## config.mk

```make
export PLATFORM = asap7
export DESIGN_NAME = compare_arbiter
export DESIGN_NICKNAME = d
export VERILOG_FILES = /design/src/rtl/compare_arbiter_pkg.sv /design/src/rtl/compare_arbiter_rr_arb2.sv /design/src/rtl/compare_arbiter.sv
export SDC_FILE = /design/constraint.sdc
export NUM_CORES = 1
export LEC_CHECK = 0
export BUFFER_PORTS_ARGS = -buffer_cell BUFx4_ASAP7_75t_R
export CORE_MARGIN = 2
export CORE_UTILIZATION = 34
export CORNER = WC
export DETAILED_ROUTE_END_ITERATION = 16
export GPL_TIMING_DRIVEN = 0
export HOLD_SLACK_MARGIN = 15.0
export PLACE_DENSITY = 0.62
export SKIP_LAST_GASP = 1
export SYNTH_ARGS = -nofsm -noshare
export SYNTH_HDL_FRONTEND = slang
export SYNTH_SLANG_ARGS = --single-unit
```

## constraint.sdc

```tcl
# times in ps, capacitances in fF
create_clock -name clk -period 816 [get_ports clk]
set_clock_uncertainty 10 [all_clocks]
set_input_delay 40.8 -clock clk [delete_from_list [all_inputs] [get_ports clk]]
set_output_delay 40.8 -clock clk [all_outputs]
set_load 5 [all_outputs]
```

## src/rtl/compare_arbiter_pkg.sv

```systemverilog
// Shared types and sizing for the compare arbiter.
// Holds the FSM state encoding and counter widths.
package compare_arbiter_pkg;

    typedef enum logic [1:0] {
        S_IDLE,
        S_ISSUE,
        S_WAIT,
        S_FINISH
    } state_t;

    localparam logic [3:0] TARGET_DEFAULT = 4'd8;
    localparam int         TMR_W          = 4;
    localparam int         RTY_W          = 2;

endpackage

```

## src/rtl/compare_arbiter_rr_arb2.sv

```systemverilog
// Two-way round-robin arbiter with a registered preference pointer.
// The pointer moves only on i_upd, toward the requester not last served.
module rr_arb2 (
    input  logic       clk,
    input  logic       reset_n,
    input  logic [1:0] i_req,
    input  logic       i_upd,
    input  logic       i_last_lo,
    output logic [1:0] o_gnt
);

    logic r_ptr;
    logic w_both;

    assign w_both = &i_req;

    always_ff @(posedge clk or negedge reset_n) begin
        if (!reset_n) begin
            r_ptr <= 1'b0;
        end else if (i_upd) begin
            r_ptr <= i_last_lo;
        end
    end

    always_comb begin
        o_gnt = 2'b00;
        unique case (1'b1)
            w_both:             o_gnt = r_ptr ? 2'b10 : 2'b01;
            (i_req == 2'b01):   o_gnt = 2'b01;
            (i_req == 2'b10):   o_gnt = 2'b10;
            default:            o_gnt = 2'b00;
        endcase
    end

endmodule

```

## src/rtl/compare_arbiter.sv

```systemverilog
// Arbitrates two requesters onto one external state machine,
// restarting it and retrying on error or timeout.
module compare_arbiter
    import compare_arbiter_pkg::*;
#(
    parameter int         MAX_RETRY    = 3,
    parameter int         TIMEOUT      = 15,
    parameter logic [3:0] TARGET_STATE = TARGET_DEFAULT
) (
    input  logic       clk,
    input  logic       reset_n,
    input  logic [1:0] req,
    input  logic [1:0] cmp_bit,
    input  logic [3:0] sm_state,
    input  logic       sm_hold,
    input  logic       sm_error,
    output logic       compare_result,
    output logic       sm_reset,
    output logic [1:0] gnt,
    output logic       busy,
    output logic       done,
    output logic       fail
);

    localparam logic [TMR_W-1:0] TMO_LIM = TMR_W'(TIMEOUT);
    localparam logic [RTY_W-1:0] RTY_LIM = RTY_W'(MAX_RETRY);

    state_t           r_state;
    logic [1:0]       r_gnt;
    logic             r_cmp;
    logic             r_sm_reset;
    logic             r_busy;
    logic             r_done;
    logic             r_fail;
    logic [TMR_W-1:0] r_timer;
    logic [RTY_W-1:0] r_retry;

    logic [1:0]       w_win;
    logic             w_upd;
    logic             w_abort;
    logic             w_success;
    logic             w_error;
    logic [TMR_W-1:0] w_tmr_nxt;

    assign w_upd     = (r_state == S_FINISH);
    assign w_abort   = ~|(req & r_gnt);
    assign w_success = (sm_state == TARGET_STATE) && !sm_hold;
    // The timeout compares against this cycle's count, so an attempt
    // spends exactly TIMEOUT cycles in WAIT before it is declared lost.
    assign w_tmr_nxt = (r_timer == '1) ? r_timer : r_timer + 1'b1;
    assign w_error   = sm_error || (w_tmr_nxt == TMO_LIM);

    rr_arb2 u_arb (
        .clk       (clk),
        .reset_n   (reset_n),
        .i_req     (req),
        .i_upd     (w_upd),
        .i_last_lo (r_gnt[0]),
        .o_gnt     (w_win)
    );

    always_ff @(posedge clk or negedge reset_n) begin
        if (!reset_n) begin
            r_state    <= S_IDLE;
            r_gnt      <= 2'b00;
            r_cmp      <= 1'b0;
            r_sm_reset <= 1'b0;
            r_busy     <= 1'b0;
            r_done     <= 1'b0;
            r_fail     <= 1'b0;
            r_timer    <= '0;
            r_retry    <= '0;
        end else begin
            r_sm_reset <= 1'b0;
            r_done     <= 1'b0;
            r_fail     <= 1'b0;
            unique case (r_state)
                S_IDLE: begin
                    if (|req) begin
                        r_state    <= S_ISSUE;
                        r_gnt      <= w_win;
                        r_cmp      <= |(cmp_bit & w_win);
                        r_timer    <= '0;
                        r_retry    <= '0;
                        r_sm_reset <= 1'b1;
                        r_busy     <= 1'b1;
                    end
                end
                S_ISSUE: begin
                    r_state <= S_WAIT;
                end
                S_WAIT: begin
                    if (w_abort) begin
                        r_state    <= S_IDLE;
                        r_gnt      <= 2'b00;
                        r_cmp      <= 1'b0;
                        r_busy     <= 1'b0;
                        r_sm_reset <= 1'b1;
                    end else if (w_success) begin
                        r_state <= S_FINISH;
                        r_done  <= 1'b1;
                    end else if (w_error) begin
                        if (r_retry < RTY_LIM) begin
                            r_retry    <= r_retry + 1'b1;
                            r_timer    <= '0;
                            r_state    <= S_ISSUE;
                            r_sm_reset <= 1'b1;
                        end else begin
                            r_state <= S_FINISH;
                            r_done  <= 1'b1;
                            r_fail  <= 1'b1;
                        end
                    end else begin
                        r_timer <= w_tmr_nxt;
                    end
                end
                S_FINISH: begin
                    r_state <= S_IDLE;
                    r_gnt   <= 2'b00;
                    r_cmp   <= 1'b0;
                    r_busy  <= 1'b0;
                end
                default: begin
                    r_state <= S_IDLE;
                end
            endcase
        end
    end

    assign compare_result = r_cmp;
    assign sm_reset       = r_sm_reset;
    assign gnt            = r_gnt;
    assign busy           = r_busy;
    assign done           = r_done;
    assign fail           = r_fail;

endmodule

```

Yosys cells after proc, flatten, opt, wreduce, memory -nomap -nowiden
Cells that the tools add are included.
{"block": "word_totals", "reg_bits": 16, "out_inout_bits": 7, "elab_cells": 88}
{"block": "classes", "add_sub_neg": 2, "magnitude_cmp": 1, "n_eq_ne": 16, "muxes": 43, "bitwise_logic": 2, "reduce_logical": 14}
{"cell": "2-bit two-way mux", "n": 13}
{"cell": "4-bit two-way mux", "n": 6}
{"cell": "1-bit two-way mux", "n": 16}
{"cell": "4-bit equality test (second input constant)", "n": 3}
{"cell": "2-bit inequality test (second input constant)", "n": 6}
{"cell": "2-bit case mux with 3 select lines", "n": 2}
{"cell": "2-bit case mux with 4 select lines", "n": 1}
{"cell": "4-bit case mux with 2 select lines", "n": 1}
{"cell": "2-bit equality test (second input constant)", "n": 3}
{"cell": "1-bit case mux with 3 select lines", "n": 2}
{"cell": "6-bit AND reduction", "n": 1}
{"cell": "2-bit OR reduction", "n": 3}
{"cell": "5-bit AND reduction", "n": 1}
{"cell": "4-bit by 1-bit adder with 4-bit output (second input constant)", "n": 1}
{"cell": "2-bit bitwise AND", "n": 2}
{"cell": "2-bit by 1-bit equality test with 1-bit output (second input constant)", "n": 2}
{"cell": "4-bit inequality test (second input constant)", "n": 1}
{"cell": "2-bit case mux with 2 select lines", "n": 1}
{"cell": "2-bit AND reduction", "n": 2}
{"cell": "3-bit inequality test (second input constant)", "n": 1}
{"cell": "3-bit AND reduction", "n": 1}
{"cell": "3-bit nonzero test", "n": 1}
{"cell": "2-bit by 1-bit adder with 2-bit output (second input constant)", "n": 1}
{"cell": "2-bit zero test", "n": 1}
{"cell": "6 further kinds", "n": 6}

Logic depth before layout (Yosys ltp)
Gate-level depths: netlist of run 1.
{"block": "depth", "word_depth": 8, "ltp_mapped": 6}

By module
Synthesis of run 1 repeated with hierarchy kept, for this count alone.
{"block": "unflattened", "hier_cells": 100, "hier_area_um2": 13.589}
{"module": "compare_arbiter", "instances": 1, "cells_per_inst": 93, "area_each_um2": 12.714, "seq_area_each_um2": 5.686}
{"module": "rr_arb2", "instances": 1, "cells_per_inst": 7, "area_each_um2": 0.875, "seq_area_each_um2": 0.379}

Least setup slack after synthesis of run 1
No wires, ideal clock.
{"block": "synth_path", "kind": "reg2reg", "start": "register r_timer[2]", "end": "register r_retry[1]", "arrival_ps": 332.3, "t_required_ps": 773.6, "path_slack_ps": 441.2, "stages_incl_launch_ff": 7, "period_less_slack_ps": 374.8, "cell_sequence": "DFFASRHQNx1 -> OR3x1 -> NAND2x1 -> AND3x2 -> AO21x1 -> OA211x2 -> BUFx6f"}
{"block": "synth_between", "elab_chain_len": 6, "word_cells_on_any_way": 7, "classes_between": "1 x add/sub; 3 x eq/ne; 1 x mux; 2 x reduce/logical"}
{"item": "from (decl)", "line_no": "compare_arbiter.sv:35", "source": "logic [TMR_W-1:0] r_timer;"}
{"item": "from (signal assigned)", "line_no": "compare_arbiter.sv:114", "source": "r_timer <= w_tmr_nxt;"}
{"item": "4-bit by 1-bit adder with 4-bit output / 4-bit equality test (equally long branches)", "line_no": "compare_arbiter.sv:50", "source": "assign w_tmr_nxt = (r_timer == '1) ? r_timer : r_timer + 1'b1;"}
{"item": "4-bit two-way mux *", "line_no": "compare_arbiter.sv:50"}
{"item": "4-bit equality test *", "line_no": "compare_arbiter.sv:51", "source": "assign w_error = sm_error || (w_tmr_nxt == TMO_LIM);"}
{"item": "1-bit logical OR *", "line_no": "compare_arbiter.sv:51"}
{"item": "2-bit inequality test (no source line) *"}
{"item": "6-bit AND reduction (no source line) *"}
{"item": "to (signal assigned)", "line_no": "compare_arbiter.sv:104", "source": "r_retry <= r_retry + 1'b1;"}
{"item": "to (decl)", "line_no": "compare_arbiter.sv:36", "source": "logic [RTY_W-1:0] r_retry;"}
Every way passes the cells marked *; elsewhere a longest branch is shown, timed or not.
A chain may end at the register's enable or synchronous reset.

Worst setup path in the final report of run 1
Ends and elaborated chain as after synthesis.

==> run_results.csv, run 1 <==
group,metric,value,unit
synthesis,synthCells,100,
cts,clock_path_buffers,2,
pwr,p_total,0.0906,mW
die,rows,22,
critical_path,rr_worst_depth,6,
synthesis,synth.avg_cell_area,0.136,um^2
synthesis,synthArstFlopShare,100,%
sta,fin_setup_tns,0,ps
die,die_height,10.3,um
global_routing,grt_remaining_overflow,0,
sta,worstMarginPinSlew,105,ps
sta,slew-limit-headroom,67.2,%
die,die_area,106,um^2
place,dp.cells,177,
synthesis,synth.distinct_cells,28,
sta,post-route-min-period,395,ps
sta,setup_viol,0,
cts,cts_setup_buffers,0,
place,portBuffers,18,
sta,slew_violations,0,
flow_run,cap_violations,0,
critical_path,endpoint_kind,"flip-flop",
synthesis,yosys.area.top_type_share,44.7,%
critical_path,crit_arrival,428,ps
global_routing,grt_pass1_vias,979,
finish,post_route_cells_drive_above_1_share,39.6,%
synthesis,synthTopCellsByArea,"DFFASRHQNx1, INVx1, AO21x1",
global_routing,grt_pass1_wl,441,um
drt,wirelength,257,um
critical_path,crit_required,850,ps
cts,cts_buffers,3,
sta,fmax,2530,MHz
critical_path,critPathKind,"flip-flop to flip-flop",
die,core,36.9,um^2
finish,multi_input_area,5.86,um^2
pwr,power_density,5070,nW/um^2
sta,finalCritPeriodShare,48.4,%
place,gp_congestion,0.503,
global_routing,grt_use_total,3.18,%
cts,cts_root_buf,"BUFx2",
finish,layout_commonest_cell,"BUFx4",
synthesis,ys.warnings.count,1,
cts,cts_tree,"done",
sta,final_hold_viol_count,0,
drt,drc,0,
drt,via_per_inst,5.37,
finish,final_cell_mix,"BUFx4, DFFASRHQNx1, TIEHIx1, INVx1, BUFx2",
die,initial_core_util,36.8,%
drt,drt_iter0_drc,32,
die,fp.dieW,10.3,um
pwr,p_leak,183,nW
place,dpl_cell_area,17.3,um^2
drt,routedWlPerCell,1.40,um
drt,drtAntennaViolNets,0,
drt,detail_route.first_pass.iterations,2,
worst_hold_path,hp-class,"input pin to async pin",
finish,antenna_cells,0,
die,io_pins,19,
finish,final-instance-count-excl-fill,183,
synthesis,synth_top_flop_cell,"DFFASRHQNx1",
finish,design_area,17.9,um^2
cts,clock_latency,66,ps
finish,fillers,205,
sta,whs,19.1,ps
critical_path,rrSetupSlack,421,ps
drt,via_count,983,
place,preCtsSetupSlack,425,ps
synthesis,yosysTopAreaCell,"DFFASRHQNx1",
finish,areaGrowthSynthToFinish,31.8,%
synthesis,synth_area,13.6,um^2
critical_path,crit_path_max_fanout,5,
cts,cts.sinks,16,
place,dp_hpwl,215,um
synthesis,ys_seq_area_share,44.7,%
cts,htree_levels,1,
finish,register_area,6.07,um^2
critical_path,start_kind,"flip-flop",
pwr,ir_drop,0.000977,V
sta,rsz0062_at_grt,"false",
global_routing,grt_max_degree,17,
finish,fin_util,48.5,%
synthesis,ys_seq_elements,16,
sta,final.setup.worst_slack,421,ps
cts,clk_pin_slew_worst_paths,47,ps
outcome,status,"complete, no violations",
finish,fin_nets,152,
-- cells in the mapped netlist (3+ instances only) --
master       instances
AO21x2               3
OAI21x1              4
NAND2x1              6
OR2x2                3
AND4x1               4
DFFASRHQNx1         16
AO21x1               6
OR3x1                5
AND5x1               3
BUFx2                4
OA211x2              3
OA21x2               4
INVx1               15
AND3x1               3
-- final cells by class --
| class | count | share of cell area (%) |
|---|---|---|
| sequential | 16 | 33.9 |
| multi-input combinational | 57 | 32.8 |
| timing repair buffer | 20 | 11.1 |
| tap | 44 | 7.18 |
| inverter | 19 | 5.14 |
| tie | 16 | 3.92 |
| buffer | 7 | 3.75 |
| clock buffer | 4 | 2.20 |
-- worst max-delay path, stage by stage (launching register included) --
cell	delay, ps
DFFASRHQNx1	117
OR3x1	61
NAND2x1	32
AND3x2	58
AO21x1	32
OA211x2	41
BUFx6f	23
-- layer usage --
| metal | track usage [%] | routed length, um | vias to the layer above |
|---|---|---|---|
| M7 | 0 | 0 | - |
| M6 | 0 | 0 | 0 |
| M5 | 1.87 | 19 | 0 |
| M4 | 1.00 | 16 | 18 |
| M3 | 6.33 | 128 | 49 |
| M2 | 6.27 | 93 | 516 |
| M1 | - | - | 400 |
-- registers in the layout, summed over array words and instances (netlist names) --
signal and count:
r_state 2, sm_reset 1, r_timer 4, busy 1, r_retry 2, gnt 2
compare_result 1, fail 1, u_arb.r_ptr 1, done 1
-- where the power goes --
part           internal [mW]  switching, mW  total, mW
sequential            0.0242        0.00420     0.0284
combinational         0.0237         0.0264     0.0502
clock                0.00617        0.00590     0.0121
total                 0.0540         0.0365     0.0906
-- final timing paths --
check / startpoint / to
worst max-delay path: r_timer[2] / r_retry[1]
worst min-delay path: reset_n / r_timer[0]
worst max register to register: r_timer[2] / r_retry[1]
worst min register to register: compare_result / compare_result
max in group asynchronous: reset_n / r_retry[0]
min in group clk: sm_state[2] / done
-- kinds of logic (layout without fill, tap and decap cells) --
| group | after synthesis | count (layout) | share of synthesized area (%) |
|---|---|---|---|
| AO/OA/AOI/OAI | 26 | 26 | 21.4 |
| AND/OR/NAND/NOR | 31 | 31 | 21.8 |
| buffers and inverters | 26 | 50 | 11.7 |
| other | 1 | 16 | 0.323 |
| flip-flops | 16 | 16 | 44.7 |
-- what timing repair did --
item,in CTS,in global routing
hold buffers,2,0
hold endpoints to repair,16,0
resized for setup,0,0
No activity file was read; power rests on OpenSTA's default activity.
==> run 2, diff against run 1 <==
Settings changed: ABC_AREA set to 1, PLACE_DENSITY 0.62 to 0.61.
Clock period 816 ps to 375 ps, I/O delays scaled along.
==> run 2 against run 1 <==
  * Non-clock buffer count increased by 12
  * Wire length grew 16%
  * Synthesized cell count is 27% higher
  * Sequential cell count did not move
  * Sequential share of layout area is 6.3 points lower
  * Clock-buffer cell count shrank 1
  * Final cell count rose by 26%
  * Largest cell class is now multi-input combinational cells
  * Register-to-register slack got worse by 410 ps
==> run_results.csv, run 2 <==
group,metric,value,unit
outcome,status,"complete, no violations",
synthesis,yosys.area.top_type_share,37.5,%
sta,slew_violations,0,
synthesis,ys_seq_area_share,37.5,%
cts,cts_tree,"done",
drt,detail_route.first_pass.iterations,3,
global_routing,grt_max_degree,17,
sta,worstMarginPinSlew,115,ps
die,die_height,10.9,um
synthesis,synth_top_flop_cell,"DFFASRHQNx1",
pwr,ir_drop,0.00203,V
synthesis,synthTopCellsByArea,"DFFASRHQNx1, OAI21x1, NOR2x1",
die,initial_core_util,36.6,%
pwr,switching_share,45.7,%
synthesis,synth.avg_cell_area,0.127,um^2
place,dp_hpwl,246,um
pwr,seqPwrFrac,28.5,%
drt,drt_iter0_drc,10,
finish,final_cell_mix,"INVx1, BUFx2, OAI21x1, BUFx4",
sta,fmax,2770,MHz
pwr,clockPowerShare,8.3,%
cts,cts_buffers,3,
cts,cts.sinks,16,
synthesis,yosysMostFrequentCell,"INVx1",
critical_path,rr_worst_depth,7,
finish,antenna_cells,0,
critical_path,crit_arrival,387,ps
worst_hold_path,holdPathStages,4,
finish,areaGrowthSynthToFinish,35.7,%
sta,setup_viol,0,
synthesis,yosys-top-cells-count,"INVx1, OAI21x1, NOR2x1",
pwr,p_int,0.115,mW
critical_path,crit_path_max_fanout,4,
cts,clock_latency,63,ps
synthesis,ys_seq_elements,16,
die,io_pins,19,
finish,post_route_cells_drive_above_1_share,34.1,%
synthesis,yosysTopAreaCell,"DFFASRHQNx1",
cts,clk_pin_slew_worst_paths,39,ps
drt,routedWlPerCell,1.30,um
die,die_area,119,um^2
critical_path,start_kind,"flip-flop",
critical_path,crit_required,401,ps
critical_path,critPathKind,"flip-flop to flip-flop",
worst_hold_path,hp-class,"input pin to flip-flop",
global_routing,grt_pass1_wl,520,um
die,core,44.1,um^2
sta,final_hold_viol_count,0,
sta,whs,25.3,ps
sta,slew-limit-headroom,64.1,%
die,rows,24,
pwr,combPwrFrac,63.1,%
finish,fin_nets,196,
drt,drc,0,
drt,via_per_inst,5.11,
pwr,power_density,9700,nW/um^2
synthesis,synth.distinct_cells,23,
pwr,p_sw,0.0971,mW
critical_path,endpoint_kind,"flip-flop",
sta,post-route-min-period,362,ps
sta,rsz0062_at_grt,"false",
synthesis,synthCells,127,
finish,largest_register_ffs,4,
cts,htree_levels,1,
place,portBuffers,18,
die,fp.dieW,10.9,um
cts,clock_path_buffers,2,
global_routing,grt_remaining_overflow,0,
synthesis,ys.warnings.count,1,
global_routing,grt_pass1_vias,1166,
place,dp.cells,208,
flow_run,cap_violations,0,
global_routing,grt_use_total,3.29,%
place,gp_congestion,0.498,
finish,final-instance-count-excl-fill,230,
finish,regMostFlops,"r_timer",
drt,drtAntennaViolNets,0,
drt,wirelength,299,um
sta,finalCritPeriodShare,96.4,%
synthesis,synthArstFlopShare,100,%
synthesis,synth_area,16.2,um^2
drt,via_count,1176,
finish,layout_commonest_cell,"INVx1",
pwr,p_leak,221,nW
cts,cts_root_buf,"BUFx2",
==> run 2: critical path: stages (launching register included) <==
cell         delay, ps
DFFASRHQNx1        109
INVx3               21
AOI22x1             42
NOR2x2              45
NOR2x2              35
BUFx3               38
OAI21x1             17
OAI21x1             15
==> run 2: path summary, 6_finish.rpt <==
check	endpoint	slack, ps	startpoint
setup / recovery	r_retry[0]	13	gnt[0]
hold / removal	fail	25	sm_error
setup reg to reg	r_retry[0]	13	gnt[0]
hold reg to reg	busy	72	busy
max in group asynchronous	done	289	reset_n
min in group asynchronous	r_retry[1]	27	reset_n
==> run 2: metrics by stage <==
| step | utilization, % | instance area, um^2 | power (mW) | setup TNS [ps] | worst slack (ps) |
|---|---|---|---|---|---|
| floorplan | - | 16.8 | 0.155 | 0 | 2.87 |
| global placement | 45.5 | 20.0 | 0.177 | -25.2 | -6.61 |
| detailed placement | 45.5 | 20.0 | 0.179 | -30.5 | -8.29 |
| CTS | 48.8 | 21.5 | 0.208 | 0 | 1.65 |
| global route | 49.7 | 21.9 | 0.222 | 0 | 1.75 |
| finish | 49.7 | 21.9 | 0.213 | 0 | 13.5 |
==> run 2: final cells by class <==
class | instances | area [um^2]
fill | 239 | 22.2
multi-input combinational | 78 | 8.50
buffer | 2 | 0.219
clock buffer | 3 | 0.219
sequential | 16 | 6.07
inverter | 30 | 1.44
tie | 16 | 0.700
tap | 48 | 1.40
timing repair buffer | 37 | 3.38
==> run 2: kinds of logic (layout without fill, tap and decap cells) <==
kind of cell | Yosys count | count (layout) | synth area share [%]
AOI/OAI and AO/OA | 39 | 39 | 27.7
and+or+nand+nor | 39 | 39 | 24.2
buffers and inverters | 32 | 72 | 10.3
DFF | 16 | 16 | 37.5
other | 1 | 16 | 0.271
==> run 2: repair_timing <==
item                                   in CTS  in global routing
setup buffers                               3                  5
endpoints found under the hold margin      20                  0
gates cloned                                0                  0
pin swaps                                   1                  2
gates resized for setup                     1                  1
setup endpoints to repair                   5                  7
hold buffers                               11                  0
==> run 2: layer usage <==
layer  vias to the layer above  routed length, um  GRT usage (%)
M1                         491                  -              -
M2                         633                115           6.75
M3                          37                155           6.85
M4                          15                 14           1.29
M5                           0                 13          0.955
M6                           0                  0              0
M7                           -                  0              0
==> run 2: power groups by stage <==
stage | registers [mW] | logic (mW) | clock network, mW
CTS | 0.0610 | 0.129 | 0.0183
global placement | 0.0621 | 0.115 | 0
floorplan | 0.0611 | 0.0943 | 0
finish | 0.0607 | 0.134 | 0.0177
detailed placement | 0.0623 | 0.117 | 0
global route | 0.0616 | 0.141 | 0.0192
==> run 3, diff against run 2 <==
Settings changed: CORE_MARGIN 2 to 3, SYNTH_HIERARCHICAL set to 1, SYNTH_MINIMUM_KEEP_SIZE set to 0.
==> run 3 against run 2 <==
  * Sequential share of layout area down 0.29 points
  * Non-clock buffer count unchanged
  * Sequential cell count unchanged
  * Wire length up 6.0%
  * Via count up 1.8%
  * Clock power up 45%
  * Sequential power down 3.8%
  * Final area up 1.1%
  * Worst hold slack worse by 4.5 ps
  * Final cell count up 1.3%
  * Critical path type unchanged
==> run_results.csv, run 3 <==
group,metric,value,unit
drt,m2_length,120,um
sta,setup_viol,0,
finish,largest_register_ffs,4,
synthesis,synthAdderAreaFrac,0,%
finish,antenna_cells,0,
synthesis,synth.distinct_cells,20,
cts,cts_root_buf,"BUFx2",
critical_path,crit_required,408,ps
drt,via_count,1197,
die,die_area,166,um^2
synthesis,synthArstFlopShare,100,%
cts,cts_buffers,3,
finish,fin_nets,198,
synthesis,yosysMostFrequentCell,"INVx1",
sta,rsz0062_at_grt,"true",
synthesis,yosys.area_share.simple,23.2,%
drt,wl_m4,21,um
global_routing,grt_remaining_overflow,0,
global_routing,grt_use_total,2.50,%
drt,routedWlPerCell,1.36,um
pwr,power_density,9400,nW/um^2
die,fp.dieW,12.9,um
sta,finalCritPeriodShare,97.1,%
cts,clk_pin_slew_worst_paths,44,ps
finish,areaGrowthSynthToFinish,37.7,%
die,initial_core_util,36.5,%
critical_path,critPathKind,"flip-flop to flip-flop",
global_routing,grt_pass1_wl,541,um
place,preCtsSetupSlack,-32.4,ps
place,portBuffers,18,
flow_run,cap_violations,0,
synthesis,yosys.area.top_type_share,37.7,%
sta,fin_setup_tns,0,ps
synthesis,synthTopCellsByArea,"DFFASRHQNx1, OAI21x1, INVx1",
synthesis,yosys-top-cells-count,"INVx1, OAI21x1, DFFASRHQNx1",
critical_path,crit_arrival,397,ps
finish,layout_commonest_cell,"INVx1",
finish,design_area,22.2,um^2
die,core,44.1,um^2
synthesis,ys_seq_area_share,37.7,%
global_routing,grt_max_degree,17,
sta,slew-limit-headroom,65.8,%
drt,wirelength,317,um
pwr,p_leak,234,nW
pwr,ir_drop,0.00190,V
cts,cts_tree,"done",
drt,drt_iter0_drc,22,
sta,final.setup.worst_slack,10.9,ps
synthesis,ys_seq_elements,16,
critical_path,endpoint_kind,"flip-flop",
outcome,status,"complete, no violations",
cts,clock_path_buffers,2,
sta,fmax,2750,MHz
synthesis,synth.avg_cell_area,0.126,um^2
die,io_pins,19,
drt,wl_m3,166,um
finish,final_cell_mix,"INVx1, OAI21x1, BUFx2, BUFx4",
sta,final_hold_viol_count,0,
finish,post_route_cells_drive_above_1_share,33.0,%
cts,clock_latency,65,ps
sta,post-route-min-period,364,ps
die,die_height,12.9,um
drt,drc,0,
drt,via_per_inst,5.14,
pwr,p_total,0.208,mW
synthesis,synth_xor_xnor_area_share,0,%
die,rows,24,
critical_path,crit_path_max_fanout,7,
synthesis,synth_compound_area_share,28.9,%
drt,detail_route.first_pass.iterations,2,
sta,slew_violations,0,
synthesis,ys.warnings.count,33,
drt,drtAntennaViolNets,0,
cts,htree_levels,1,
synthesis,synth_area,16.1,um^2
critical_path,start_kind,"flip-flop",
place,gp_congestion,0.498,
synthesis,yosysTopAreaCell,"DFFASRHQNx1",
place,dp_hpwl,268,um
worst_hold_path,hp-class,"input pin to flip-flop",
global_routing,grt_pass1_vias,1195,
synthesis,synthCells,128,
cts,cts.sinks,16,
sta,worstMarginPinSlew,110,ps
finish,regMostFlops,"r_timer",
synthesis,synth_comb_area_leader,"compound AO/OA/AOI/OAI gates",
synthesis,synth_top_flop_cell,"DFFASRHQNx1",
place,dpl_cell_area,19.9,um^2
## run 3: cell types whose count changed in the layout (fill, tap and decap cells not counted), sizes merged, moves of 2 or more
cell   delta
AO21      -2
OAI21     +5
OA211     -2
NOR2      -8
NAND2     +4
INV       +3
AND3      +2
## run 3: where the power goes
| group | switching [mW] | internal [mW] |
|---|---|---|
| logic | 0.0710 | 0.0530 |
| clock network | 0.0123 | 0.0134 |
| registers | 0.0107 | 0.0477 |
| total | 0.0941 | 0.114 |
## run 3: area by class of cell
| type | count | area, um^2 |
|---|---|---|
| Tap cell | 48 | 1.40 |
| Multi-Input combinational cell | 77 | 8.38 |
| Tie cell | 16 | 0.700 |
| Inverter | 33 | 1.59 |
| Sequential cell | 16 | 6.07 |
| Fill cell | 234 | 21.9 |
| Clock buffer | 4 | 0.394 |
| Timing Repair Buffer | 39 | 3.63 |
## run 3: worst paths after layout
check	from	to	slack [ps]	cells past startpoint
min in group asynchronous	reset_n	u_arb/r_ptr	24	4
setup reg to reg	r_state[0]	compare_result	11	7
hold reg to reg	busy	busy	72	1
hold / removal	sm_error	fail	21	4
setup / recovery	r_state[0]	compare_result	11	7
max in group asynchronous	reset_n	r_retry[0]	296	4
## run 3: through the flow
step           instances  util, %  hold WS, ps
6_report             233     50.3         20.8
5_1_grt              233     50.3         17.4
4_1_cts              224     48.4         19.2
3_5_place_dp         208     45.2         23.0
3_3_place_gp         208     45.2         23.1
2_1_floorplan        142        -        -19.5
## run 3: worst max-delay path, stage by stage (launching register included)
cell	delay (ps)
DFFASRHQNx1	94
BUFx6f	35
NAND2x2	17
AOI21x1	61
AND3x1	58
NOR2x1	22
OAI21x1	13
BUFx2	31
## run 3: cell families after synthesis
| group | Yosys count |
|---|---|
| AOI/OAI and AO/OA | 40 |
| buffers and inverters | 33 |
| DFF | 16 |
| other | 2 |
| and+or+nand+nor | 37 |
## run 3: per-layer routing
metal  vias to the layer above  share of wire [%]  track usage (%)
M2                         639                 38             4.86
M4                          16                6.6             1.15
M6                           0                  0                0
M7                           -                  0                0
M1                         496                  -                -
M5                           0                2.8            0.513
M3                          46                 52             5.45
## run 3: timing repair
action	4_1_cts	5_1_grt
gates resized for setup	0	2
setup buffers	3	9
hold buffers	9	0
setup endpoints to repair	6	8
pin swaps	1	1
endpoints found under the hold margin	21	0
